$ cat src/rtl/adder_share_arbiter.sv
// Round-robin arbiter that shares one registered adder between N_REQ requesters.
// A tag pipeline tracks in-flight ops, and each owner gets a held response register.
module adder_share_arbiter #(
    parameter int N_REQ     = 4,
    parameter int WIDTH     = 4,
    parameter int ADDER_LAT = 2
) (
    input  logic                     clk,
    input  logic                     rst_n,
    input  logic [N_REQ-1:0]         req_valid,
    output logic [N_REQ-1:0]         req_ready,
    input  logic [N_REQ*WIDTH-1:0]   req_a,
    input  logic [N_REQ*WIDTH-1:0]   req_b,
    output logic [WIDTH-1:0]         add_a,
    output logic [WIDTH-1:0]         add_b,
    input  logic [WIDTH-1:0]         add_sum,
    input  logic                     add_cout,
    output logic [N_REQ-1:0]         rsp_valid,
    input  logic [N_REQ-1:0]         rsp_ready,
    output logic [N_REQ*WIDTH-1:0]   rsp_sum,
    output logic [N_REQ-1:0]         rsp_cout,
    output logic                     busy
);

    localparam int IDW = (N_REQ > 1) ? $clog2(N_REQ) : 1;
    localparam logic [IDW-1:0] LAST_RST = IDW'(N_REQ - 1);

    logic [N_REQ-1:0]       pending_q, pending_d;
    logic [IDW-1:0]         last_q, last_d;
    logic [ADDER_LAT-1:0]   tag_vld_q, tag_vld_d;
    logic [IDW-1:0]         tag_id_q [ADDER_LAT];
    logic [IDW-1:0]         tag_id_d [ADDER_LAT];
    logic [N_REQ-1:0]       rsp_valid_q, rsp_valid_d;
    logic [N_REQ*WIDTH-1:0] rsp_sum_q, rsp_sum_d;
    logic [N_REQ-1:0]       rsp_cout_q, rsp_cout_d;

    logic [N_REQ-1:0]       elig;
    logic [N_REQ-1:0]       consume;
    logic                   grant_vld;
    logic [IDW-1:0]         grant_id;
    logic [IDW-1:0]         arb_idx;
    logic                   cap_vld;
    logic [IDW-1:0]         cap_id;

    // Gating with rst_n keeps req_ready and the adder operands quiet while reset is held.
    assign elig    = req_valid & ~pending_q & {N_REQ{rst_n}};
    assign consume = rsp_valid_q & rsp_ready;
    assign cap_vld = tag_vld_q[ADDER_LAT-1];
    assign cap_id  = tag_id_q[ADDER_LAT-1];

    always_comb begin
        grant_vld = 1'b0;
        grant_id  = '0;
        arb_idx   = '0;
        for (int k = 1; k <= N_REQ; k++) begin
            arb_idx = IDW'((int'(last_q) + k) % N_REQ);
            if (!grant_vld && elig[arb_idx]) begin
                grant_vld = 1'b1;
                grant_id  = arb_idx;
            end
        end
    end

    always_comb begin
        req_ready = '0;
        add_a     = '0;
        add_b     = '0;
        if (grant_vld) begin
            req_ready[grant_id] = 1'b1;
            add_a = req_a[grant_id*WIDTH +: WIDTH];
            add_b = req_b[grant_id*WIDTH +: WIDTH];
        end
    end

    always_comb begin
        pending_d = pending_q & ~consume;
        last_d    = last_q;
        if (grant_vld) begin
            pending_d[grant_id] = 1'b1;
            last_d              = grant_id;
        end

        tag_vld_d    = tag_vld_q;
        tag_id_d     = tag_id_q;
        tag_vld_d[0] = grant_vld;
        tag_id_d[0]  = grant_id;
        for (int s = 1; s < ADDER_LAT; s++) begin
            tag_vld_d[s] = tag_vld_q[s-1];
            tag_id_d[s]  = tag_id_q[s-1];
        end

        // A capture never targets a held response: pending blocks that id's re-grant.
        rsp_valid_d = rsp_valid_q & ~consume;
        rsp_sum_d   = rsp_sum_q;
        rsp_cout_d  = rsp_cout_q;
        if (cap_vld) begin
            rsp_valid_d[cap_id]                = 1'b1;
            rsp_sum_d[cap_id*WIDTH +: WIDTH]   = add_sum;
            rsp_cout_d[cap_id]                 = add_cout;
        end
    end

    always_ff @(posedge clk or negedge rst_n) begin
        if (!rst_n) begin
            pending_q   <= '0;
            last_q      <= LAST_RST;
            tag_vld_q   <= '0;
            for (int s = 0; s < ADDER_LAT; s++) tag_id_q[s] <= '0;
            rsp_valid_q <= '0;
            rsp_sum_q   <= '0;
            rsp_cout_q  <= '0;
        end else begin
            pending_q   <= pending_d;
            last_q      <= last_d;
            tag_vld_q   <= tag_vld_d;
            tag_id_q    <= tag_id_d;
            rsp_valid_q <= rsp_valid_d;
            rsp_sum_q   <= rsp_sum_d;
            rsp_cout_q  <= rsp_cout_d;
        end
    end

    assign rsp_valid = rsp_valid_q;
    assign rsp_sum   = rsp_sum_q;
    assign rsp_cout  = rsp_cout_q;
    assign busy      = |pending_q;

endmodule

$ cat config.mk
export PLATFORM = ihp-sg13g2
export DESIGN_NAME = adder_share_arbiter
export DESIGN_NICKNAME = d
export VERILOG_FILES = /design/src/rtl/adder_share_arbiter.sv
export SDC_FILE = /design/constraint.sdc
export NUM_CORES = 1
export LEC_CHECK = 0
export ABC_AREA = 0
export BUFFER_PORTS_ARGS = -buffer_cell sg13g2_buf_2
export CAP_MARGIN = 20
export CORE_AREA = 20 20 110 113
export CTS_CLUSTER_SIZE = 4
export DETAILED_ROUTE_END_ITERATION = 8
export DIE_AREA = 0 0 130 133
export HOLD_SLACK_MARGIN = 0.03
export PLACE_DENSITY = 0.67
export SETUP_SLACK_MARGIN = 0.5
export SYNTH_ARGS = -nofsm -noshare
export SYNTH_HDL_FRONTEND = slang
export SYNTH_SLANG_ARGS = --single-unit
export TNS_END_PERCENT = 20
$ cat constraint.sdc
create_clock -name clk -period 1.09 [get_ports clk]
set_clock_uncertainty 0.1 [all_clocks]
set_input_delay 0.109 -clock clk [delete_from_list [all_inputs] [get_ports clk]]
set_output_delay 0.109 -clock clk [all_outputs]
set_load 0.01 [all_outputs]
$ cat ihp-sg13g2_excerpts/config.mk
# From ihp-sg13g2/config.mk (excerpt)
# The design's config.mk overrides what is set with ?=.
export DONT_USE_CELLS += \
sg13g2_lgcp_1 \
sg13g2_sighold \
sg13g2_slgcp_1 \
sg13g2_dfrbp_2
export CORE_MARGIN ?= 17.5
export PLACE_DENSITY ?= 0.65
export MIN_ROUTING_LAYER    ?= Metal2
export MAX_ROUTING_LAYER    ?= Metal5
$ cat ihp-sg13g2_excerpts/tech.lef
# From ihp-sg13g2/lef/sg13g2_tech.lef (excerpt)
LAYER Metal1
  TYPE ROUTING ;
  DIRECTION HORIZONTAL ;
  PITCH 0.42 ;
  WIDTH 0.16 ;
END Metal1
LAYER Metal2
  TYPE ROUTING ;
  DIRECTION VERTICAL ;
  PITCH 0.48 ;
  WIDTH 0.20 ;
END Metal2
LAYER Metal3
  TYPE ROUTING ;
  DIRECTION HORIZONTAL ;
  PITCH 0.42 ;
  WIDTH 0.20 ;
END Metal3
LAYER Metal4
  TYPE ROUTING ;
  DIRECTION VERTICAL ;
  PITCH 0.48 ;
  WIDTH 0.20 ;
END Metal4
LAYER Metal5
  TYPE ROUTING ;
  DIRECTION HORIZONTAL ;
  PITCH 0.42 ;
  WIDTH 0.20 ;
END Metal5
# From ihp-sg13g2/lef/sg13g2_stdcell.lef (excerpt)
SITE CoreSite
  CLASS CORE ;
  SIZE 0.48 BY 3.78 ;
END CoreSite
$ cat ihp-sg13g2_excerpts/setRC.tcl
# From ihp-sg13g2/setRC.tcl (excerpt)
# kohm/um and pF/um, for estimates until the routed wires are extracted.
set_layer_rc -layer Metal2 -resistance 2.53519E-03 -capacitance 1.69121E-04
set_layer_rc -layer Metal3 -resistance 1.54329E-03 -capacitance 1.82832E-04
set_layer_rc -layer Metal4 -resistance 6.31424E-04 -capacitance 1.66454E-04
set_layer_rc -layer Metal5 -resistance 6.84051E-04 -capacitance 8.57431E-05
set_wire_rc -signal -resistance 2.07259E-03 -capacitance 1.73072E-04
set_wire_rc -clock -resistance 2.48603E-03 -capacitance 1.44812E-04
$ cat ihp-sg13g2_excerpts/cells.lib
/* An excerpt, not the whole library; the values are those that the flow read. It holds, for a
   selection of cell families, the type with the most total area after synthesis of run 1. Some
   cells of the worst setup path after synthesis of run 1 are included. Delay tables are given for
   some arcs of that path. Everything else is left out. */
/* ihp-sg13g2/lib/sg13g2_stdcell_typ_1p20V_25C.lib */
library (sg13g2_stdcell_typ_1p20V_25C) {
  delay_model : table_lookup;
  capacitive_load_unit (1,pf);
  leakage_power_unit : "1pW";
  time_unit : "1ns";
  voltage_unit : "1V";
  nom_temperature : 25;
  nom_voltage : 1.2;
  operating_conditions (sg13g2_stdcell_typ_1p20V_25C) {
    process : 1;
    temperature : 25;
    voltage : 1.2;
  }
  lu_table_template (TIMING_DELAY_7x7ds1) {
    variable_1 : input_net_transition;
    variable_2 : total_output_net_capacitance;
  }
  cell (sg13g2_dfrbpq_1) {
    area : 48.9888;
    cell_leakage_power : 510.516;
    pin (Q) {
      direction : "output";
      function : "IQ";
    }
    pin (CLK) {
      direction : "input";
      capacitance : 0.00276968;
      rise_capacitance : 0.00296935;
      fall_capacitance : 0.00253673;
    }
    pin (D) {
      direction : "input";
      capacitance : 0.00141962;
      rise_capacitance : 0.00140953;
      fall_capacitance : 0.00142972;
    }
    pin (RESET_B) {
      direction : "input";
      capacitance : 0.00508666;
      rise_capacitance : 0.00509659;
      fall_capacitance : 0.00507838;
    }
    ff (IQ,IQN) {
      clear : "RESET_B'";
      clocked_on : "CLK";
      next_state : "D";
    }
  }
  cell (sg13g2_mux2_1) {
    area : 18.144;
    cell_leakage_power : 246.339;
    pin (X) {
      direction : "output";
      function : "(!S*A0)+(S*A1)";
    }
    pin (A0) {
      direction : "input";
      capacitance : 0.00278055;
      rise_capacitance : 0.00282301;
      fall_capacitance : 0.00273808;
    }
    pin (A1) {
      direction : "input";
      capacitance : 0.00288461;
      rise_capacitance : 0.0029269;
      fall_capacitance : 0.00284232;
    }
    pin (S) {
      direction : "input";
      capacitance : 0.00505031;
      rise_capacitance : 0.00509659;
      fall_capacitance : 0.00500403;
    }
  }
  cell (sg13g2_nand2b_1) {
    area : 9.072;
    pin (Y) {
      direction : "output";
      function : "!(!A_N*B)";
      timing () {
        related_pin : "A_N";
        timing_sense : positive_unate;
        timing_type : combinational;
        cell_fall (TIMING_DELAY_7x7ds1) {
          index_1 ("0.0186, 0.0966, 0.174, 0.3294, 0.6408, 1.263, 2.5074");
          index_2 ("0.001, 0.0234, 0.039, 0.0648, 0.108, 0.18, 0.3");
          values ( \
            "0.0626503, 0.158686, 0.222765, 0.32854, 0.505194, 0.799829, 1.29049", \
            "0.0948581, 0.191487, 0.25572, 0.361616, 0.538731, 0.83314, 1.32399", \
            "0.11484, 0.211766, 0.276001, 0.381948, 0.558875, 0.853438, 1.34449", \
            "0.142651, 0.240671, 0.305152, 0.411212, 0.588038, 0.882696, 1.37386", \
            "0.179495, 0.280579, 0.34457, 0.450354, 0.627321, 0.922105, 1.41301", \
            "0.224471, 0.333789, 0.397423, 0.502937, 0.67897, 0.973889, 1.46451", \
            "0.27708, 0.403655, 0.467955, 0.573956, 0.750569, 1.04411, 1.53455" \
          );
        }
      }
    }
    pin (A_N) {
      direction : "input";
      capacitance : 0.00224218;
      rise_capacitance : 0.0022721;
      fall_capacitance : 0.00221226;
    }
    pin (B) {
      direction : "input";
      capacitance : 0.00302537;
      rise_capacitance : 0.00314371;
      fall_capacitance : 0.00290704;
    }
  }
  cell (sg13g2_o21ai_1) {
    area : 9.072;
    cell_leakage_power : 126.64;
    pin (Y) {
      direction : "output";
      function : "!((A1+A2)*B1)";
      timing () {
        related_pin : "A2";
        timing_sense : negative_unate;
        timing_type : combinational;
        cell_rise (TIMING_DELAY_7x7ds1) {
          index_1 ("0.0186, 0.0966, 0.174, 0.3294, 0.6408, 1.263, 2.5074");
          index_2 ("0.001, 0.0234, 0.039, 0.0648, 0.108, 0.18, 0.3");
          values ( \
            "0.0584838, 0.216364, 0.323736, 0.501108, 0.797254, 1.29094, 2.11355", \
            "0.0878974, 0.251992, 0.359716, 0.537206, 0.834034, 1.32767, 2.1505", \
            "0.108542, 0.286795, 0.394957, 0.572486, 0.869307, 1.3633, 2.186", \
            "0.138326, 0.351492, 0.466028, 0.646014, 0.942668, 1.43697, 2.25916", \
            "0.182284, 0.454787, 0.590403, 0.787454, 1.09313, 1.58775, 2.4096", \
            "0.246029, 0.602823, 0.773941, 1.01491, 1.36082, 1.8818, 2.7062", \
            "0.341258, 0.812032, 1.03885, 1.34698, 1.78162, 2.39048, 3.28783" \
          );
        }
      }
    }
    pin (A1) {
      direction : "input";
      capacitance : 0.00337155;
      rise_capacitance : 0.00346418;
      fall_capacitance : 0.00327892;
    }
    pin (A2) {
      direction : "input";
      capacitance : 0.0033406;
      rise_capacitance : 0.00352754;
      fall_capacitance : 0.00315366;
    }
    pin (B1) {
      direction : "input";
      capacitance : 0.00320963;
      rise_capacitance : 0.00329962;
      fall_capacitance : 0.00311964;
    }
  }
}
# The excerpt's cells in the synthesized netlist of run 1
# synth_cells_by_type
cell_type,n,area_um2
dfrbpq_1,36,1763.6
mux2_1,29,526.2
o21ai_1,18,163.3
nand2b_1,10,90.7
other types (20),66,616.8
total,159,3160.6

# Cell delays on the worst setup path before layout of run 1
# OpenSTA, ideal clock, no wires.
# synth_launch
path_kind,reg-to-output
launch_clock_arrival_ns,0.0000
# synth_path_arcs
cell_type,arc,edge_in_out,in_slew_ns,fanout,load_cap_pF,arc_delay_ns
dfrbpq_1,CLK to Q,rise to fall,0.0000,4,0.0105,0.1685
nand2b_1,A_N to Y,fall to fall,0.0416,3,0.0090,0.1065
o21ai_1,A2 to Y,fall to rise,0.0663,1,0.0062,0.1138
a21oi_2,A2 to Y,rise to fall,0.1026,4,0.0198,0.1143
buf_8,A to X,fall to fall,0.0848,10,0.0425,0.1094
mux2_1,S to X,fall to rise,0.0333,1,0.0031,0.1283
nand3_1,C to Y,rise to fall,0.0314,1,0.0031,0.0743
o21ai_1,B1 to Y,fall to rise,0.0585,1,0.0100,0.0736
# synth_capture
arrival_time_ns,0.8887
t_required_ns,0.8810
setup_slack_ns,-0.0077

==> results of run 1 <==
routing by layer:
metal   global-route usage, %  up-vias
Metal1                      -      854
Metal2                   14.3      698
Metal3                   10.7       18
Metal4                      0        0
Metal5                      0        -
cells by family (layout without fill, tap and decap cells):
kind of cell,after synthesis,after routing,share of synthesized area (%)
buffers and inverters,15,154,4.02
flip-flops,36,36,55.8
AO/OA/AOI/OAI,35,35,10.6
AND/OR/NAND/NOR,44,44,13.0
multiplexers,29,29,16.6
registers in the layout, summed over array words and instances, names as in the netlist:
| signal | flops |
|---|---|
| cap_id | 2 |
| last_q | 2 |
| pending_q | 4 |
| rsp_cout | 4 |
| rsp_sum | 16 |
| rsp_valid | 4 |
| tag_id_d | 2 |
| tag_vld_q | 2 |
cells in the final DEF, fill, tap and decap left out:
cell	n
a21o_1	2
a21oi_1	9
a21oi_2	4
a22oi_1	2
and2_1	8
buf_1	29
buf_2	85
buf_4	11
buf_8	16
dfrbpq_1	21
dfrbpq_2	15
inv_1	12
inv_2	1
mux2_1	29
nand2_1	2
nand2_2	4
nand2b_1	9
nand2b_2	1
nand3_1	5
nand3b_1	1
nor2_1	1
nor2_2	3
nor2b_1	2
nor2b_2	6
nor4_1	1
o21ai_1	18
or4_1	1
area by class of cell:
| cell class | count | area, sq um |
|---|---|---|
| fillers | 403 | 3100 |
| repair buffers | 129 | 1370 |
| clock inverters | 4 | 21.8 |
| clock buffers | 12 | 152 |
| flip-flops and latches | 36 | 1790 |
| multi-input cells | 108 | 1320 |
| inverters | 9 | 50.8 |
worst reg2reg max path: stages (launching register included):
cell      delay (ns)
dfrbpq_1        0.19
buf_2           0.09
nor2b_2         0.04
mux2_1          0.11
a22oi_1         0.11
buf_1           0.11
nand2_2         0.08
nand2_2         0.10
buf_2           0.11
buf_1           0.07
buf_1           0.06
buf_1           0.07
inv_2           0.03
a21oi_2         0.05
cells in the mapped netlist, drive strengths merged:
cell type,count
a21o,2
nand3,5
inv,9
o21ai,18
nand2b,10
mux2,29
nor2,4
nor2b,8
nand2,6
a21oi,13
dfrbpq,36
or4,1
nand3b,1
buf,6
and2,8
nor4,1
a22oi,2
worst min-delay path by stage:
stage | startpoint | end | slack [ns] | cells past startpoint
CTS | rsp_ready[1] | rsp_valid[1]$_DFF_PN0_ | -0.07 | 2
floorplan | rsp_ready[1] | rsp_valid[1]$_DFF_PN0_ | 0.08 | 1
finish | rsp_ready[1] | rsp_valid[1]$_DFF_PN0_ | -0.07 | 2
global route | rsp_ready[1] | rsp_valid[1]$_DFF_PN0_ | -0.08 | 2
global placement | tag_id_d[0]$_DFF_PN0_ | cap_id[0]$_DFF_PN0_ | 0.08 | 0
detailed placement | tag_id_d[0]$_DFF_PN0_ | cap_id[0]$_DFF_PN0_ | 0.08 | 0
repair_timing:
item / CTS / global route
hold endpoints to repair: 26 / 26
pin swaps: 4 / 10
setup endpoints to repair: 93 / 78
setup buffers: 4 / 5
resized for setup: 21 / 32
power groups by stage:
stage	Sequential (mW)	Clock (mW)	Combinational, mW
4_1_cts	2.80	0.668	1.81
5_1_grt	2.91	0.727	2.29
3_3_place_gp	2.78	0	1.70
2_1_floorplan	2.83	0	0.816
3_5_place_dp	2.79	0	1.72
6_report	2.86	0.646	2.13
metrics by stage:
| stage | worst slack (ns) | setup TNS (ns) | instances |
|---|---|---|---|
| global route | -0.504 | -7.27 | 298 |
| detailed placement | -0.167 | -2.04 | 273 |
| CTS | -0.401 | -5.53 | 293 |
| finish | -0.402 | -5.54 | 298 |
| floorplan | 0.00607 | 0 | 159 |
| global placement | -0.166 | -1.91 | 273 |
==> flow_summary.yaml, run 1 <==
worst_setup_path:
  crit_family: "simple AND/OR/NAND/NOR gates"
  crit_start: "pending_q[3]$_DFF_PN0_"
  worst-path-stages: 9
  cpPeakStageDelay_ns: 0.20
  crit_path_end_kind: "output port"
  crit_arrival_ns: 1.28
  reg2reg_to: "last_q[0]$_DFFE_PN1P_"
  startpoint_type: "register"
  cp.required_ns: 0.88
  endpoint: "req_ready[1]"
  cp_max_fo: 7
  cpMaxStageDelayCell: "dfrbpq_2"
  path_class: "register to output port"
  r2r_slack_ns: -0.34
  r2r_cells: 13
  cp_num_buf_inv: 3
  rr_startpoint: "pending_q[1]$_DFF_PN0_"
  cp_cell_sequence: "nor2b_2, nor2b_2, a22oi_1, buf_1, nand2_2, nand2_2, buf_2, nor2_2, buf_2"
route:
  drt-total-wl_microns: 7700
  wl_metal2_microns: 4030
  avgViaCountPerCell: 5.27
  wire_per_inst_microns: 25.8
  route.vias.total: 1570
  drtPass1Iterations: 4
  drc: 0
  wl_metal4_microns: 59
  ant_nets: 0
  metal3_length_microns: 3610
  route.top_layer_used: "Metal4"
  first_iter_violations: 42
die:
  start_util_pct: 40.5
  die_h_microns: 133
  die_x_microns: 130
  row_count: 23
  num_tap_cells: 0
  core_sq_um: 7800
  die_area_sq_um: 17300
  ios: 84
sta:
  hold_slack_ns: -0.0659
  fmax_ghz: 0.670
  hold_viol: 4
  fin_ws_ns: -0.402
  rsz0062_at_grt: "true"
  drv_fanout: 0
  setup_violations: 18
  fin_crit_sh_pct: 137
  relSlewSlack_pct: 91.7
  timing.final.crit_period_ns: 1.49
  slew_viol_final: 0
  worst_pin_slew_ns: 0.208
logic_synthesis:
  synth_top_area_share_pct: 55.8
  synth_cell_types: 24
  synth_nets: 206
  yosysTopAreaCell: "dfrbpq_1"
  post_synth_main_area_contributors: "dfrbpq_1 (56%), mux2_1 (17%), o21ai_1 (5.2%)"
  yosysSeqAreaShare_pct: 55.8
  synth_seq_cells: 36
  synth_cells: 159
  syn_area_sq_um: 3160
  yosys_warnings: 1
  avgSynthCellArea_sq_um: 19.9
place:
  placed_area_sq_um: 4160
  gp_congestion: 0.581
  io_buffers: 83
  place_hpwl_microns: 6240
clocking:
  ctsLongestPathBuffers: 2
  tritoncts: "done"
  htree_num_levels: 3
  clockRootBuffer: "buf_4"
  clk_latency_ns: 0.22
  cts.clk_slew.worst_paths_ns: 0.04
  numCtsBuffers: 9
  clock_sinks: 36
power:
  pwr_density_cell_nw_per_um2: 1200
  p_sw_share_pct: 24.5
  switching_power_mw: 1.38
  combinationalPowerShare_pct: 37.8
  total_power_mw: 5.63
  p_leak_nw: 234
  p_clk_share_pct: 11.5
  peakVddDrop_v: 0.0113
  p_int_mw: 4.25
  seq_power_share_pct: 50.7
min_path:
  hold_path.class: "primary input to register"
status:
  status: "finished with violations"
  violations: "negative hold slack, negative setup slack"
job:
  drv_cap: 0
global_route:
  antenna_found_initial: 0
  grt_pass1_wl_microns: 11500
  grt_pass1_vias: 1740
  grt_max_degree: 9
  gr-total-overflow: 0
  grt_usage_pct: 6.15
layout:
  utilization_pct: 60.3
  final_area_sq_um: 4700
  diodes: 0
  fin_nets: 340
  drive_above_1_share_pct: 49.0
  area_growth_pct: 48.8
Power figures use the tool's default switching activity.
==> run 2: changes to the inputs <==
Settings changed: TNS_END_PERCENT 20 to unset.
==> flow_summary.yaml, run 2 (synthesis results as in run 1) <==
status:
  status: "finished with violations"
  violations: "negative hold slack, negative setup slack"
place:
  io_buffers: 83
  place_hpwl_microns: 6320
  gp_congestion: 0.597
  pre_cts_ws_ns: -0.177
  dp_cells: 272
job:
  drv_cap: 0
route:
  wire_per_inst_microns: 25.2
  drc: 0
  avgViaCountPerCell: 5.07
  route.vias.total: 1712
  drt-total-wl_microns: 8500
  drtPass1Iterations: 4
  ant_nets: 0
  first_iter_violations: 88
layout:
  area_growth_pct: 60.7
  drive_above_1_share_pct: 48.8
  final_common_cell: "buf_2"
  fillers: 384
  regArea_sq_um: 1790
  fin_cells: 338
  final_cell_mix: "buf_2 (91), buf_1 (60), mux2_1 (29)"
  fin_nets: 382
  largest_reg_flops: 16
  multi_input_area_sq_um: 1360
  diodes: 0
clocking:
  numCtsBuffers: 9
  clock_sinks: 36
  ctsLongestPathBuffers: 2
  tritoncts: "done"
  htree_num_levels: 3
  clk_latency_ns: 0.22
  cts.clk_slew.worst_paths_ns: 0.04
  clockRootBuffer: "buf_4"
worst_setup_path:
  cpMaxStageDelayCell: "dfrbpq_1"
  cp.required_ns: 0.88
  crit_start: "pending_q[1]$_DFF_PN0_"
  cpMostUsedCell: "buf_2"
  path_class: "register to output port"
  crit_path_end_kind: "output port"
  crit_arrival_ns: 1.26
  crit_family: "buffers and inverters"
  cp_cell_sequence: "buf_2, nor2b_2, mux2_1, a22oi_1, buf_2, nand2_2, nand2_2, buf_4, nor2_2, buf_2"
  cpPeakStageDelay_ns: 0.19
  rr_startpoint: "pending_q[1]$_DFF_PN0_"
  cp_max_fo: 7
  startpoint_type: "register"
  cp_num_buf_inv: 4
die:
  die_x_microns: 130
  die_area_sq_um: 17300
  die_h_microns: 133
  core_sq_um: 7800
  row_count: 23
  ios: 84
  start_util_pct: 40.5
  num_tap_cells: 0
power:
  peakVddDrop_v: 0.0106
  switching_power_mw: 1.52
  combinationalPowerShare_pct: 41.8
  seq_power_share_pct: 47.6
  pwr_density_cell_nw_per_um2: 1170
  p_int_mw: 4.42
  p_clk_share_pct: 10.6
  p_leak_nw: 216
  p_sw_share_pct: 25.6
sta:
  relSlewSlack_pct: 95.1
  fmax_ghz: 0.680
  setup_violations: 18
  hold_slack_ns: -0.0667
  hold_viol: 4
  fin_crit_sh_pct: 135
  rsz0062_at_grt: "true"
  setup-tns-final_ns: -5.08
  fin_ws_ns: -0.380
  worst_pin_slew_ns: 0.124
  slew_viol_final: 0
  timing.final.crit_period_ns: 1.47
  drv_fanout: 0
min_path:
  hold_path.class: "primary input to register"
  min-delay-start: "rsp_ready[1]"
global_route:
  grt_pass1_wl_microns: 12200
  antenna_found_initial: 0
  grt_usage_pct: 6.54
  gr-total-overflow: 0
  grt_max_degree: 9
  grt_pass1_vias: 1789
[run 2: power groups by stage]
stage                     Clock [mW]  Combinational [mW]  Sequential, mW
after floorplan                    0               0.838            2.85
after global placement             0                1.73            2.79
after detailed placement           0                1.74            2.81
after CTS                      0.642                2.31            2.79
after global routing           0.704                2.67            2.88
final                          0.629                2.48            2.83
[run 2: metrics by stage]
| stage | area [sq um] | hold WS [ns] | util, % | total power [mW] |
|---|---|---|---|---|
| final | 5080 | -0.0667 | 65.1 | 5.94 |
| after global routing | 5080 | -0.0861 | 65.1 | 6.25 |
| after CTS | 4880 | -0.0775 | 62.6 | 5.74 |
| after detailed placement | 4170 | 0.0841 | 53.5 | 4.55 |
| after global placement | 4170 | 0.0837 | 53.5 | 4.52 |
| after floorplan | 3210 | 0.0828 | - | 3.69 |
[run 2: layout make-up]
type                    count  share of cell area, %
clock inverters             4                  0.429
flip-flops and latches     36                   35.3
multi-input cells         108                   26.8
clock buffers              10                   2.72
inverters                   9                   1.07
repair buffers            171                   33.7
[run 2: final timing paths]
check	to	slack (ns)	cells after the start
min in group asynchronous	pending_q[2]$_DFF_PN0_	0.21	3
worst min register to register	tag_vld_q[1]$_DFF_PN0_	0.10	0
worst max register to register	last_q[0]$_DFFE_PN1P_	-0.17	11
worst min-delay path	rsp_valid[1]$_DFF_PN0_	-0.07	2
worst max-delay path	req_ready[3]	-0.38	10
max in group asynchronous	rsp_valid[3]$_DFF_PN0_	0.48	4
[run 2: per-layer routing]
metal / wire (microns) / up-vias / global-route usage, %
Metal2: 4690 / 761 / 16.1
Metal1: - / 935 / -
Metal4: 35 / 0 / 0
Metal5: 0 / - / 0
Metal3: 3780 / 16 / 10.8
[run 2: timing repair]
item                                    4_1_cts  5_1_grt
pin swaps                                    15        5
endpoints found under the setup margin      101       82
hold endpoints to repair                     24       25
setup buffers                                42       10
gates resized for setup                      41       18
==> run 3: changes to the inputs <==
Settings changed: ABC_AREA 0 to unset, CORE_AREA 20 20 110 113 to 18 18 108 111, DIE_AREA 0 0 130 133 to 0 0 126 129.
==> flow_summary.yaml, run 3 (synthesis results as in run 1) <==
clocking:
  tritoncts: "done"
  ctsLongestPathBuffers: 2
  clockRootBuffer: "buf_4"
  clk_latency_ns: 0.22
  clock_sinks: 36
  htree_num_levels: 3
  cts.clk_slew.worst_paths_ns: 0.04
  numCtsBuffers: 9
status:
  violations: "negative hold slack, negative setup slack"
  status: "finished with violations"
global_route:
  gr-total-overflow: 0
  grt_pass1_vias: 1772
  grt_max_degree: 9
  grt_usage_pct: 6.77
  grt_pass1_wl_microns: 11800
  antenna_found_initial: 0
worst_setup_path:
  cp_cell_sequence: "nor2b_2, o21ai_1, a21oi_2, buf_8, mux2_1, nand2b_1, o21ai_1, buf_2"
  r2r_cells: 11
  crit_family: "compound AO/OA/AOI/OAI gates"
  cpMaxStageDelayCell: "dfrbpq_2"
  startpoint_type: "register"
  cpPeakStageDelay_ns: 0.19
  path_class: "register to output port"
  cp_max_fo: 8
  reg2reg_to: "pending_q[3]$_DFF_PN0_"
  crit_arrival_ns: 1.28
  r2r_slack_ns: -0.21
  crit_path_end_kind: "output port"
  cp.required_ns: 0.88
  rr_startpoint: "pending_q[1]$_DFF_PN0_"
  cp_num_buf_inv: 2
  cpMostUsedCell: "o21ai_1"
sta:
  rsz0062_at_grt: "true"
  worst_pin_slew_ns: 0.177
  fmax_ghz: 0.673
  hold_slack_ns: -0.0713
  fin_ws_ns: -0.396
  drv_fanout: 0
  relSlewSlack_pct: 92.9
  hold_viol: 5
  fin_crit_sh_pct: 136
  setup_violations: 18
  timing.final.crit_period_ns: 1.49
  slew_viol_final: 0
layout:
  largest_reg_flops: 16
  area_growth_pct: 55.3
  diodes: 0
  drive_above_1_share_pct: 44.6
  final_common_cell: "buf_2"
  final_cell_mix: "buf_2 (94), buf_1 (57), mux2_1 (29)"
  fin_nets: 374
  utilization_pct: 60.3
die:
  die_x_microns: 126
  row_count: 24
  start_util_pct: 38.8
  num_tap_cells: 0
  die_area_sq_um: 16300
  ios: 84
  core_sq_um: 8140
  die_h_microns: 129
job:
  drv_cap: 0
route:
  route.vias.total: 1626
  wire_per_inst_microns: 23.6
  drt-total-wl_microns: 7820
  first_iter_violations: 83
  drc: 0
  drtPass1Iterations: 4
  metal3_length_microns: 3920
  wl_metal2_microns: 3860
  wl_metal4_microns: 35
  route.top_layer_used: "Metal4"
  avgViaCountPerCell: 4.90
  ant_nets: 0
min_path:
  min-delay-start: "rsp_ready[3]"
  hold-path-cell-count: 2
  hold_path.class: "primary input to register"
  hold_end: "rsp_valid[3]$_DFF_PN0_"
place:
  place_hpwl_microns: 6010
  io_buffers: 83
  gp_congestion: 0.600
power:
  peakVddDrop_v: 0.00923
  pwr_density_cell_nw_per_um2: 1160
  p_leak_nw: 244
==> run 3: final cells by class <==
| cell class | instances | area (sq um) |
|---|---|---|
| sequential | 36 | 1780 |
| timing repair buffer | 163 | 1580 |
| inverter | 9 | 50.8 |
| multi-input combinational | 108 | 1320 |
| fill | 416 | 3240 |
| clock inverter | 4 | 21.8 |
| clock buffer | 12 | 152 |
==> run 3: layer usage <==
metal	vias up	global-route usage, %
Metal2	688	15.5
Metal5	-	0
Metal1	924	-
Metal3	14	12.0
Metal4	0	0
==> run 3: stage by stage <==
step                cell area (sq um)  worst slack (ns)  setup TNS (ns)  instances  power, mW
floorplan                        3210           0.00609               0        159       3.69
global placement                 4160            -0.158           -1.67        271       4.50
detailed placement               4160            -0.201           -2.19        271       4.53
CTS                              4770            -0.415           -5.62        325       5.57
global route                     4910            -0.502           -7.28        332       6.02
finish                           4910            -0.396           -5.47        332       5.69
==> run 3: repair_timing <==
item | 4_1_cts | 5_1_grt
endpoints found under the hold margin | 25 | 25
resized for setup | 23 | 18
setup endpoints to repair | 100 | 70
setup buffers | 38 | 7
pin swaps | 8 | 9
==> run 3: power breakdown <==
part	switching [mW]	internal, mW	total [mW]
combinational	0.940	1.31	2.25
sequential	0.190	2.59	2.78
clock	0.313	0.344	0.657
total	1.44	4.25	5.69
==> run 3: worst max-delay path by stage <==
stage                            from       end  slack [ns]  cells past startpoint
6_report       pending_q[2]$_DFF_PN0_  add_b[1]       -0.40                      8
5_1_grt        pending_q[1]$_DFF_PN0_  add_b[1]       -0.50                      9
4_1_cts        pending_q[1]$_DFF_PN0_  add_b[1]       -0.42                      8
3_5_place_dp             req_valid[2]  add_b[1]       -0.20                      9
3_3_place_gp             req_valid[2]  add_b[1]       -0.16                      9
2_1_floorplan  pending_q[1]$_DFF_PN0_  add_a[1]       0.006                      7
==> run 3: worst reg2reg max path, stage by stage, from the launching register on <==
cell      delay [ns]
dfrbpq_2        0.19
nand2b_2        0.11
buf_2           0.09
a21oi_2         0.05
o21ai_1         0.08
buf_1           0.09
nand2_2         0.04
nand2_2         0.11
buf_2           0.11
buf_1           0.06
buf_1           0.06
o21ai_1         0.07
